<file path="config.mk">
export PLATFORM = ihp-sg13g2
export DESIGN_NAME = fetch_unit
export DESIGN_NICKNAME = d
export VERILOG_FILES = /design/src/rtl/fetch_unit.sv
export SDC_FILE = /design/constraint.sdc
export NUM_CORES = 1
export LEC_CHECK = 0
export ABC_AREA = 1
export BUFFER_PORTS_ARGS = -buffer_cell sg13g2_buf_2
export CELL_PAD_IN_SITES_DETAIL_PLACEMENT = 1
export CELL_PAD_IN_SITES_GLOBAL_PLACEMENT = 2
export CORE_MARGIN = 20
export CORE_UTILIZATION = 33
export CTS_CLUSTER_SIZE = 4
export DETAILED_ROUTE_END_ITERATION = 6
export PLACE_DENSITY_LB_ADDON = 0.1
export SYNTH_ARGS = -nofsm -noshare
export SYNTH_HDL_FRONTEND = slang
export SYNTH_SLANG_ARGS = --single-unit
</file>
<file path="constraint.sdc">
create_clock -name CLK -period 3.4 [get_ports CLK]
set_input_delay 0.51 -clock CLK [delete_from_list [all_inputs] [get_ports CLK]]
set_output_delay 0.51 -clock CLK [all_outputs]
set_load 0.01 [all_outputs]
</file>
<file path="src/rtl/fetch_unit.sv">
// fetch_unit: MIPS instruction-fetch stage; owns the PC and the IF/ID register.
// Define FETCH_SKID_EN for a one-entry skid buffer that keeps imemREN high under stall.
module fetch_unit #(
    parameter logic [31:0] PC_INIT = 32'h0000_0000
) (
    input  logic        CLK,
    input  logic        nRST,
    input  logic        ihit,
    input  logic [31:0] iload,
    output logic        imemREN,
    output logic [31:0] imemaddr,
    input  logic        stall,
    input  logic        flush,
    input  logic [31:0] redirect_pc,
    output logic [31:0] instr,
    output logic [31:0] pc_out,
    output logic [31:0] npc,
    output logic        instr_valid,
    output logic        halt_out
);

    typedef struct packed {
        logic [31:0] instr;
        logic [31:0] pc;
        logic [31:0] npc;
        logic        valid;
    } if_id_t;

    typedef enum logic [1:0] {
        S_FETCH = 2'd0,
`ifdef FETCH_SKID_EN
        S_HOLD  = 2'd1,
`endif
        S_HALT  = 2'd2
    } state_t;

    localparam logic [5:0] HALT_OP = 6'b111111;

    state_t      state, state_n;
    logic [31:0] pc, pc_n, pc_inc;
    if_id_t      id_q, id_n, hit_word;
    logic        halt_q, halt_n;
    logic        ren;
    logic        is_halt;
`ifdef FETCH_SKID_EN
    if_id_t      skid_q, skid_n;
    logic        skid_is_halt;
`endif

    assign pc_inc   = pc + 32'd4;
    assign is_halt  = (iload[31:26] == HALT_OP);
    assign hit_word = '{instr: iload, pc: pc, npc: pc_inc, valid: 1'b1};

`ifdef FETCH_SKID_EN
    assign skid_is_halt = (skid_q.instr[31:26] == HALT_OP);
    assign ren = (state == S_FETCH);
`else
    assign ren = (state == S_FETCH) && !stall;
`endif

    assign imemREN     = nRST & ren;
    assign imemaddr    = pc;
    assign instr       = id_q.instr;
    assign pc_out      = id_q.pc;
    assign npc         = id_q.npc;
    assign instr_valid = id_q.valid;
    assign halt_out    = halt_q;

    always_ff @(posedge CLK) begin
        if (!nRST) begin
            state  <= S_FETCH;
            pc     <= PC_INIT;
            id_q   <= '0;
            halt_q <= 1'b0;
`ifdef FETCH_SKID_EN
            skid_q <= '0;
`endif
        end else begin
            state  <= state_n;
            pc     <= pc_n;
            id_q   <= id_n;
            halt_q <= halt_n;
`ifdef FETCH_SKID_EN
            skid_q <= skid_n;
`endif
        end
    end

    always_comb begin
        state_n = state;
        pc_n    = pc;
        id_n    = id_q;
        halt_n  = halt_q;
`ifdef FETCH_SKID_EN
        skid_n  = skid_q;
`endif
        if (flush) begin
            // redirect wins over stall and discards any same-cycle hit
            pc_n    = redirect_pc;
            id_n    = '0;
            halt_n  = 1'b0;
            state_n = S_FETCH;
`ifdef FETCH_SKID_EN
            skid_n  = '0;
`endif
        end else begin
            unique case (state)
                S_FETCH: begin
                    if (!stall) begin
                        if (ihit) begin
                            id_n = hit_word;
                            if (is_halt) begin
                                halt_n  = 1'b1;
                                state_n = S_HALT;
                            end else begin
                                pc_n = pc_inc;
                            end
                        end else begin
                            id_n = '0;
                        end
                    end
`ifdef FETCH_SKID_EN
                    else if (ihit) begin
                        // park the word; a parked halt still stops fetch now
                        skid_n  = hit_word;
                        state_n = S_HOLD;
                        if (is_halt) begin
                            halt_n = 1'b1;
                        end else begin
                            pc_n = pc_inc;
                        end
                    end
`endif
                end
`ifdef FETCH_SKID_EN
                S_HOLD: begin
                    if (!stall) begin
                        id_n    = skid_q;
                        skid_n  = '0;
                        state_n = skid_is_halt ? S_HALT : S_FETCH;
                    end
                end
`endif
                S_HALT: begin
                    if (!stall) begin
                        id_n = '0;
                    end
                end
                default: begin
                    state_n = S_FETCH;
                end
            endcase
        end
    end

endmodule

</file>
==> results.py, run 1 <==
metrics = {
    "outcome": {
        "status": "finished, violations left",
        "failed_checks": "fanout limit",
    },
    "timing": {
        "drv_fanout": 1,
        "finalClockSkew_ns": 0.00544,
        "finalSetupViolCount": 0,
        "report.final.slew_viol_count": 0,
        "worstMarginPinSlew_ns": 0.334,
        "fmax_mhz": 327,
        "final.min_clock_period_ns": 3.06,
        "max-slew-margin-rel": 0.867,
        "final_worst_path_cycle_share": 0.899,
        "number_of_hold_violations_in_the_final_report": 0,
    },
    "setup_path": {
        "worst_path_largest_cell_delay_ns": 0.31,
        "critical_path.most_common_cell": "sg13g2_nor3_2",
        "worst-r2r-cell-count": 15,
        "critPathLaunch": "imemaddr[2]",
        "worst_setup_path_start_kind": "register",
        "cpMaxStageDelayCell": "sg13g2_nand4_1",
        "r2r-end": "npc[30]",
        "crit_cells": 15,
        "crit_type": "register to register",
        "worst-path-max-fanout": 7,
        "crit-reg2reg-launch": "imemaddr[2]",
        "worst_path_dominant_cell_family": "simple AND/OR/NAND/NOR gates",
        "endpoint": "npc[30]",
        "critPathArrivalTime_ns": 3.29,
        "minimum_setup_slack_among_reg_to_reg_paths_ns": 0.34,
        "cp.required_ns": 3.63,
        "worst-path-buf-inv": 1,
        "worstPathCellList": "nand2_2 -> nor3_2 -> nand4_1 -> nor3_2 -> nand4_1 -> nor3_2 -> nand4_1 -> nor3_2 -> nand4_1 -> nor3_2 -> buf_8 -> nand3_1 -> nand2_2 -> nand3_1 -> a21oi_2",
        "critical_path.endpoint_type": "register",
    },
    "route": {
        "route.vias.total": 5290,
        "drt-wirelength-per-cell_um": 29.5,
        "post_drt_via_cell_ratio": 5.42,
        "route.antenna.remaining_nets": 0,
        "detailedRoute.firstIterationViolations": 160,
        "drtPass1Iterations": 4,
        "detail_route.wirelength_um": 28800,
        "post-route-drc-count": 0,
    },
    "pwr": {
        "cellLeakagePower_nw": 996,
        "share_comb_of_total_power": 0.047,
        "net-switching-power_w": 0.000714,
        "vdd_drop_max_uv": 3490,
        "pwr_total_w": 0.00428,
        "power.share.switching": 0.167,
        "power.internal_w": 0.00357,
        "p_per_area_nw_per_um2": 291,
        "power_frac_seq": 0.496,
        "clock_network_fraction_of_total_power": 0.457,
    },
    "final_layout": {
        "n_fill_cell": 2125,
        "layout.cells.most_common": "sg13g2_buf_2",
        "final_cell_count_no_fill": 976,
        "area_growth_from_synthesis_to_layout_pct": 41.8,
        "design.final.nets": 1046,
        "layout_common_cells": "sg13g2_buf_2 (199), sg13g2_dfrbpq_1 (129), sg13g2_tiehi (129), sg13g2_a22oi_1 (99)",
        "n_antenna_cell": 0,
        "final_layout_size_suffix_gt1_frac": 0.264,
    },
    "synthesis": {
        "yosys_register_bits": 129,
        "simple_logic_cell_fraction_of_the_synthesized_area": 0.149,
        "avgSynthCellArea_um2": 17.6,
        "synth_comb_area_leader": "compound AO/OA/AOI/OAI gates",
        "area_share_of_xor_xnor_cells_in_the_synthesized_design": 0.0210,
        "synthDistinctLibCells": 24,
        "netlist_area_um2": 10400,
        "synth.area.mux_share": 0,
        "synth_seq_area_share": 0.610,
        "synth-compound-area-share": 0.169,
        "yosys_warnings": 1,
        "synthesis.instances": 588,
    },
    "floorplanning": {
        "floorplan.die_area_um2": 47200,
        "vert_die_dim_um": 217,
        "tapcell.inserted": 0,
        "floorplan.rows": 46,
        "floorplan.initialDensity": 0.338,
        "floorplan.core_area_um2": 30700,
        "ios": 200,
        "die_w_um": 217,
    },
    "global_route": {
        "first_global_vias": 5743,
        "grt_start_max_net_pins": 17,
        "globalRoutemetal3Util": 0.129,
        "metal4_usage": 0.000466,
        "grtUsagemetal2": 0.204,
        "grt_antenna_before_repair": 0,
        "grt_most_used_layer": "Metal2",
        "global_route.usage.total": 0.0811,
        "grt_pass1_wl_um": 43000,
        "globalRoute.totalOverflow": 0,
    },
    "clocking": {
        "cts_setup_buffers": 0,
        "clock_tree.buffer_depth": 3,
        "hold_buffers": 0,
        "ctsRootBufferMaster": "sg13g2_buf_8",
        "cts.reportedPaths.clkPinSlew_ns": 0.02,
        "worstSkewPairLatency_ns": 0.37,
        "cts_htree_levels": 5,
        "tritoncts": "built",
        "post_cts_sizing_count": 0,
        "tritoncts.num_buffers": 49,
        "clock-sinks": 129,
    },
    "placement": {
        "routabilityCongestion": 0.588,
        "numPlacedInstances": 925,
        "port_buffers": 199,
        "detailed_place_hpwl_um": 23000,
    },
    "min_path": {
        "hold_class": "register to register",
    },
    "job": {
        "max_cap_violations": 0,
    },
}
==> cell type report <==
class | count | area (um2) | area share
timing repair buffer | 263 | 2290 | 0.155
clock buffer | 49 | 1500 | 0.102
clock inverter | 1 | 5.44 | 0.000370
inverter | 24 | 131 | 0.00888
tie | 129 | 936 | 0.0637
multi-input combinational | 381 | 3520 | 0.240
sequential | 129 | 6320 | 0.430
==> power groups by stage <==
stage               registers [W]  logic [W]  clock network (W)
floorplan                 0.00214   0.000100                  0
global placement          0.00214   0.000200                  0
detailed placement        0.00214   0.000202                  0
CTS                       0.00213   0.000203            0.00198
global route              0.00213   0.000227            0.00206
finish                    0.00213   0.000202            0.00196
==> flip-flops by register name, summed over array words and instances, names as in the netlist <==
signal	count
imemaddr	32
instr	32
pc_out	32
npc	30
halt_out	1
instr_valid	1
state	1
==> cell usage after synthesis <==
library cell / number / area [um2]
sg13g2_nand3_1: 13 / 118
sg13g2_nand2_2: 2 / 21.8
sg13g2_nand4_1: 7 / 76.2
sg13g2_a221oi_1: 1 / 14.5
sg13g2_buf_2: 2 / 18.1
sg13g2_nor3_1: 1 / 9.07
sg13g2_a21o_1: 1 / 12.7
sg13g2_tiehi: 1 / 7.26
sg13g2_buf_1: 51 / 370
sg13g2_and2_1: 1 / 9.07
sg13g2_nor2b_1: 11 / 99.8
sg13g2_a22oi_1: 99 / 1070
sg13g2_a21oi_2: 2 / 29.0
sg13g2_nand2_1: 75 / 544
sg13g2_inv_1: 24 / 131
sg13g2_nand2b_1: 3 / 27.2
sg13g2_xor2_1: 7 / 102
sg13g2_o21ai_1: 8 / 72.6
sg13g2_xnor2_1: 8 / 116
sg13g2_a21oi_1: 61 / 553
sg13g2_nor3_2: 5 / 81.6
sg13g2_nor2_1: 75 / 544
sg13g2_dfrbpq_1: 129 / 6320
sg13g2_nand3b_1: 1 / 12.7
==> logic make-up (layout without fill, tap and decap cells) <==
group,count (synthesis),after routing
other cells,1,129
xor+xnor,15,15
simple gates,194,194
compound gates,172,172
buf+inv,77,337
flops,129,129
==> metrics by stage <==
step | hold WS, ns | worst slack (ns) | util | TNS [ns] | instance area, um2
floorplan | 0.289 | 0.878 | - | 0 | 11300
global placement | 0.290 | 0.384 | 0.429 | 0 | 13200
detailed placement | 0.297 | 0.251 | 0.429 | 0 | 13200
CTS | 0.304 | 0.230 | 0.478 | 0 | 14700
global route | 0.307 | -0.0181 | 0.479 | -0.0363 | 14700
finish | 0.298 | 0.344 | 0.479 | 0 | 14700
==> per-layer routing <==
metal / vias up / wire length [um]
Metal1: 2805 / -
Metal2: 2428 / 15500
Metal3: 57 / 12800
Metal4: 0 / 517
Metal5: - / 0
==> worst min-delay path by stage <==
stage / cells after the start / slack (ns) / to / startpoint
finish: 2 / 0.30 / halt_out / halt_out
global route: 3 / 0.31 / imemaddr[1] / redirect_pc[1]
CTS: 2 / 0.30 / halt_out / halt_out
detailed placement: 2 / 0.30 / halt_out / halt_out
global placement: 2 / 0.29 / halt_out / halt_out
floorplan: 2 / 0.29 / state[1] / state[1]
==> worst reg2reg max path, delay by kind of cell (launching register included) <==
kind	cells	stage delay, ns
AO/OA/AOI/OAI	1	0.07
buffers and inverters	1	0.13
flip-flops	1	0.25
AND/OR/NAND/NOR	13	2.47
No activity file was read; power rests on OpenSTA's default activity.
==> run 2: changes to the inputs <==
--- a/config.mk
+++ b/config.mk
@@ -5,12 +5,11 @@
 export SDC_FILE = /design/constraint.sdc
 export NUM_CORES = 1
 export LEC_CHECK = 0
-export ABC_AREA = 1
 export BUFFER_PORTS_ARGS = -buffer_cell sg13g2_buf_2
 export CELL_PAD_IN_SITES_DETAIL_PLACEMENT = 1
 export CELL_PAD_IN_SITES_GLOBAL_PLACEMENT = 2
 export CORE_MARGIN = 20
-export CORE_UTILIZATION = 33
+export CORE_UTILIZATION = 35
 export CTS_CLUSTER_SIZE = 4
 export DETAILED_ROUTE_END_ITERATION = 6
 export PLACE_DENSITY_LB_ADDON = 0.1
==> results.py, run 2 <==
metrics = {
    "timing": {
        "finalClockSkew_ns": 0.00584,
        "drv_fanout": 1,
        "final_worst_path_cycle_share": 0.527,
        "final.min_clock_period_ns": 1.79,
        "fin_tns_setup_ns": 0,
        "max-slew-margin-rel": 0.811,
        "grt_setup_unrepaired": "no",
        "fmax_mhz": 558,
        "worstMarginPinSlew_ns": 0.473,
        "number_of_hold_violations_in_the_final_report": 0,
        "report.final.slew_viol_count": 0,
        "finalSetupViolCount": 0,
    },
    "synthesis": {
        "synth_top_area_cell": "sg13g2_dfrbpq_1",
        "synth_flop_cell": "sg13g2_dfrbpq_1",
        "synthesis.instances": 672,
        "synth_top_area_frac": 0.537,
        "post_synth_most_frequent_cells": "sg13g2_dfrbpq_1 (129), sg13g2_nor2_1 (89), sg13g2_a22oi_1 (73)",
        "synth_seq_area_share": 0.537,
        "avgSynthCellArea_um2": 17.5,
        "yosys_register_bits": 129,
        "yosys_warnings": 1,
        "post-synth-top-count-cell": "sg13g2_dfrbpq_1",
        "ys_top_cells_by_area": "sg13g2_dfrbpq_1 (54%), sg13g2_a22oi_1 (6.7%), sg13g2_nor2_1 (5.5%)",
        "synthDistinctLibCells": 33,
        "netlist_area_um2": 11800,
    },
    "floorplanning": {
        "floorplan.die_area_um2": 49900,
        "ios": 200,
        "tapcell.inserted": 0,
        "floorplan.initialDensity": 0.362,
        "floorplan.rows": 47,
        "die_w_um": 223,
        "vert_die_dim_um": 223,
        "floorplan.core_area_um2": 32500,
    },
    "global_route": {
        "global_route.usage.total": 0.0868,
        "globalRoute.totalOverflow": 0,
        "grt_antenna_before_repair": 0,
        "first_global_vias": 6605,
        "grt_pass1_wl_um": 49400,
        "grt_start_max_net_pins": 17,
    },
    "route": {
        "post-route-drc-count": 0,
        "route.layer.metal2.wl_um": 17200,
        "route.metal3.wl_um": 14900,
        "detailedRoute.firstIterationViolations": 258,
        "post_drt_via_cell_ratio": 5.62,
        "drt-wirelength-per-cell_um": 31.4,
        "detail_route.wirelength_um": 32500,
        "route.antenna.remaining_nets": 0,
        "drtPass1Iterations": 4,
        "route.vias.total": 5826,
        "dr_wl_metal4_um": 438,
    },
    "final_layout": {
        "area_growth_from_synthesis_to_layout_pct": 32.5,
        "final_cell_count_no_fill": 1036,
        "design.final.nets": 1106,
        "layout.cells.most_common": "sg13g2_buf_2",
        "n_fill_cell": 2215,
        "n_antenna_cell": 0,
        "final-seq-area_um2": 6320,
        "finalCoreUtilization": 0.479,
        "multi_input_combinational_cell_area_um2": 4450,
        "final_layout_size_suffix_gt1_frac": 0.247,
        "layout_common_cells": "sg13g2_buf_2 (199), sg13g2_dfrbpq_1 (129), sg13g2_tiehi (129), sg13g2_nor2_1 (89), sg13g2_a22oi_1 (73)",
    },
    "setup_path": {
        "worst-r2r-cell-count": 6,
        "cp.required_ns": 3.64,
        "crit-reg2reg-launch": "imemaddr[3]",
        "critical_path.endpoint_type": "register",
        "critPathArrivalTime_ns": 2.03,
        "critPathLaunch": "imemaddr[3]",
        "worst_setup_path_start_kind": "register",
        "crit_type": "register to register",
        "worst-path-max-fanout": 8,
    },
    "pwr": {
        "p_per_area_nw_per_um2": 278,
        "vdd_drop_max_uv": 3810,
        "cellLeakagePower_nw": 1060,
    },
    "min_path": {
        "hold_class": "register to register",
        "hold-path-cell-count": 2,
        "hold_start": "npc[27]",
    },
    "job": {
        "max_cap_violations": 0,
    },
    "clocking": {
        "clock-sinks": 129,
        "cts_htree_levels": 5,
        "tritoncts": "built",
        "hold_buffers": 0,
        "clock_tree.buffer_depth": 3,
        "cts.reportedPaths.clkPinSlew_ns": 0.02,
        "post_cts_sizing_count": 0,
        "cts_setup_buffers": 0,
        "tritoncts.num_buffers": 49,
        "ctsRootBufferMaster": "sg13g2_buf_8",
        "worstSkewPairLatency_ns": 0.37,
    },
    "outcome": {
        "failed_checks": "fanout limit",
        "status": "finished, violations left",
    },
    "placement": {
        "numPlacedInstances": 986,
        "routabilityCongestion": 0.563,
        "detailed_place_hpwl_um": 26400,
        "port_buffers": 199,
    },
}
## run 2: logic make-up (layout without fill, tap and decap cells)
kind of cell    Yosys count  count (layout)  synth area share
simple gates            240             240             0.181
flops                   129             129             0.537
mux                       1               1           0.00154
xor+xnor                 47              47            0.0580
compound gates          162             162             0.137
other cells               1             129          0.000617
buf+inv                  92             328            0.0836
## run 2: layout make-up
| class | count | share of cell area |
|---|---|---|
| tie | 129 | 0.0601 |
| sequential | 129 | 0.406 |
| clock buffer | 49 | 0.0966 |
| inverter | 9 | 0.00314 |
| clock inverter | 1 | 0.000349 |
| multi-input combinational | 450 | 0.286 |
| timing repair buffer | 269 | 0.148 |
## run 2: final timing paths
| path | endpoint | slack (ns) |
|---|---|---|
| max | imemaddr[24] | 1.61 |
| max reg2reg | imemaddr[24] | 1.61 |
| min reg2reg | npc[27] | 0.28 |
| min | npc[27] | 0.28 |
## run 2: stage by stage
step	power (W)	setup WS, ns	hold WS [ns]	area [um2]
final	0.00433	1.61	0.281	15600
after global routing	0.00446	1.38	0.294	15600
after CTS	0.00435	1.51	0.284	15600
after detailed placement	0.00238	1.42	0.277	14100
after global placement	0.00238	1.50	0.271	14100
after floorplan	0.00229	1.93	0.262	12700
## run 2: power by group
group          switching (W)  internal (W)  total (W)
sequential         0.0000373       0.00211    0.00214
clock               0.000566       0.00139    0.00196
combinational       0.000138     0.0000857   0.000224
total               0.000741       0.00358    0.00433
## run 2: routing by layer
metal / global-route usage / up-vias / part of all wire
Metal3: 0.142 / 53 / 0.46
Metal5: 0 / - / 0
Metal4: 0.000958 / 0 / 0.013
Metal1: - / 3045 / -
Metal2: 0.211 / 2728 / 0.53
## run 2: critical path, stage by stage (launching register included)
cell and delay [ns]:
sg13g2_dfrbpq_1 0.29, sg13g2_nand4_1 0.42, sg13g2_or4_2 0.36, sg13g2_buf_1 0.17, sg13g2_nor4_1 0.22, sg13g2_xnor2_1 0.14
sg13g2_o21ai_1 0.08
==> run 3: changes to the inputs <==
--- a/config.mk
+++ b/config.mk
@@ -9,7 +9,7 @@
 export CELL_PAD_IN_SITES_DETAIL_PLACEMENT = 1
 export CELL_PAD_IN_SITES_GLOBAL_PLACEMENT = 2
 export CORE_MARGIN = 20
-export CORE_UTILIZATION = 35
+export CORE_UTILIZATION = 31
 export CTS_CLUSTER_SIZE = 4
 export DETAILED_ROUTE_END_ITERATION = 6
 export PLACE_DENSITY_LB_ADDON = 0.1
==> constraint.sdc (replaced) <==
create_clock -name CLK -period 1.5 [get_ports CLK]
set_input_delay 0.225 -clock CLK [delete_from_list [all_inputs] [get_ports CLK]]
set_output_delay 0.225 -clock CLK [all_outputs]
set_load 0.01 [all_outputs]
==> results.py, run 3 (synthesis results as in run 2) <==
metrics = {
    "outcome": {
        "status": "finished, violations left",
        "failed_checks": "fanout limit",
    },
    "floorplanning": {
        "floorplan.rows": 50,
        "vert_die_dim_um": 235,
        "tapcell.inserted": 0,
        "floorplan.core_area_um2": 36700,
        "die_w_um": 235,
        "ios": 200,
        "floorplan.initialDensity": 0.320,
        "floorplan.die_area_um2": 55100,
    },
    "route": {
        "maxUsedRoutingLayer": "Metal4",
        "route.antenna.remaining_nets": 0,
        "dr_wl_metal4_um": 75,
        "drt-wirelength-per-cell_um": 31.9,
        "route.metal3.wl_um": 16100,
        "detail_route.wirelength_um": 34600,
        "post_drt_via_cell_ratio": 5.43,
        "route.vias.total": 5892,
        "route.layer.metal2.wl_um": 18500,
        "post-route-drc-count": 0,
        "detailedRoute.firstIterationViolations": 192,
        "drtPass1Iterations": 4,
    },
    "global_route": {
        "first_global_vias": 6712,
        "grt_pass1_wl_um": 51400,
        "globalRoute.totalOverflow": 0,
        "grt_start_max_net_pins": 17,
        "grt_antenna_before_repair": 0,
        "global_route.usage.total": 0.0834,
    },
    "pwr": {
        "pwr_total_w": 0.00985,
        "power.share.switching": 0.173,
        "vdd_drop_max_uv": 7990,
        "power.internal_w": 0.00814,
        "share_comb_of_total_power": 0.059,
        "net-switching-power_w": 0.00170,
        "p_per_area_nw_per_um2": 615,
        "power_frac_seq": 0.489,
        "clock_network_fraction_of_total_power": 0.452,
        "cellLeakagePower_nw": 1290,
    },
    "timing": {
        "holdWs_ns": 0.0350,
        "max-slew-margin-rel": 0.902,
        "number_of_hold_violations_in_the_final_report": 0,
        "finalSetupViolCount": 0,
        "final.min_clock_period_ns": 1.42,
        "drv_fanout": 1,
        "worstMarginPinSlew_ns": 0.245,
        "final_worst_path_cycle_share": 0.947,
        "grt_setup_unrepaired": "no",
        "fmax_mhz": 704,
        "fin_ws_ns": 0.0801,
        "report.final.slew_viol_count": 0,
        "finalClockSkew_ns": 0.0112,
    },
    "setup_path": {
        "minimum_setup_slack_among_reg_to_reg_paths_ns": 0.08,
        "worst-path-buf-inv": 2,
        "worst-path-max-fanout": 5,
        "worst_setup_path_start_kind": "register",
        "cp.required_ns": 1.73,
        "critical_path.endpoint_type": "register",
        "worst_path_dominant_cell_family": "simple AND/OR/NAND/NOR gates",
        "critPathArrivalTime_ns": 1.65,
        "cpMaxStageDelayCell": "sg13g2_nand4_1",
        "crit_type": "register to register",
        "worstPathCellList": "buf_2 -> nand4_1 -> nor4_2 -> buf_2 -> nand4_1 -> mux2_1 -> nor4_2",
        "worst_path_largest_cell_delay_ns": 0.21,
    },
    "final_layout": {
        "n_antenna_cell": 0,
        "design.final.nets": 1156,
        "area_growth_from_synthesis_to_layout_pct": 36.1,
        "layout_common_cells": "sg13g2_buf_2 (208), sg13g2_dfrbpq_1 (129), sg13g2_tiehi (129), sg13g2_buf_1 (108), sg13g2_nor2_1 (89)",
        "finalCoreUtilization": 0.436,
        "n_fill_cell": 2600,
        "final_cell_count_no_fill": 1086,
        "final_layout_size_suffix_gt1_frac": 0.250,
        "layout.cells.most_common": "sg13g2_buf_2",
    },
    "placement": {
        "port_buffers": 199,
        "place_ws_ns": -0.00511,
        "numPlacedInstances": 1032,
        "routabilityCongestion": 0.553,
        "detailed_place_hpwl_um": 28200,
    },
    "clocking": {
        "ctsRootBufferMaster": "sg13g2_buf_8",
        "worstSkewPairLatency_ns": 0.37,
        "cts.reportedPaths.clkPinSlew_ns": 0.03,
        "tritoncts.num_buffers": 49,
        "clock-sinks": 129,
        "tritoncts": "built",
        "cts_htree_levels": 5,
        "clock_tree.buffer_depth": 3,
    },
    "job": {
        "max_cap_violations": 0,
    },
    "min_path": {
        "hold_class": "input pin to register",
    },
}
## run 3: cell types whose count changed in the layout (fill, tap and decap cells not counted)
cell	previous run	this run
sg13g2_nor3_2	0	2
sg13g2_and4_1	11	10
sg13g2_nor3_1	22	20
sg13g2_and4_2	2	3
sg13g2_buf_1	70	108
sg13g2_nor4_1	12	11
sg13g2_nor4_2	3	4
sg13g2_buf_4	0	3
sg13g2_buf_2	199	208
## run 3: power groups by stage
stage	logic (W)	clock network [W]	registers (W)
2_1_floorplan	0.000332	0	0.00486
5_1_grt	0.000652	0.00470	0.00483
3_5_place_dp	0.000583	0	0.00485
6_report	0.000582	0.00445	0.00482
3_3_place_gp	0.000574	0	0.00485
4_1_cts	0.000586	0.00451	0.00482
## run 3: worst register-to-register path: stages (launching register included)
cell             delay [ns]
sg13g2_dfrbpq_1        0.20
sg13g2_buf_2           0.11
sg13g2_nand4_1         0.21
sg13g2_nor4_2          0.18
sg13g2_buf_2           0.13
sg13g2_nand4_1         0.16
sg13g2_mux2_1          0.17
sg13g2_nor4_2          0.12
## run 3: final timing paths
check,depth (start not counted),start,to
worst max register to register,7,imemaddr[13],imemaddr[31]
worst max-delay path,7,imemaddr[13],imemaddr[31]
worst min register to register,2,npc[27],npc[27]
worst min-delay path,3,redirect_pc[20],imemaddr[20]
## run 3: metal layers
layer	GRT usage	vias up
Metal3	0.142	24
Metal4	0.000239	0
Metal1	-	3141
Metal2	0.196	2727
Metal5	0	-
## run 3: metrics by stage
step,TNS [ns],area [um2]
after floorplan,0,12700
after global placement,0,14400
after detailed placement,-0.00511,14400
after CTS,0,15900
after global routing,0,16000
final,0,16000
## run 3: final cells by class
| cell class | instances | area [um2] | area share |
|---|---|---|---|
| Clock buffer | 49 | 1500 | 0.0940 |
| Clock inverter | 1 | 5.44 | 0.000340 |
| Inverter | 9 | 49.0 | 0.00306 |
| Multi-Input combinational cell | 450 | 4480 | 0.280 |
| Sequential cell | 129 | 6320 | 0.395 |
| Tie cell | 129 | 936 | 0.0585 |
| Timing Repair Buffer | 319 | 2710 | 0.170 |
## run 3: repair_timing
action	CTS	global route
hold endpoints to repair	0	0
hold buffers	0	0
setup endpoints to repair	1	10
gates resized for setup	1	4
setup buffers	0	4
pin swaps	0	4
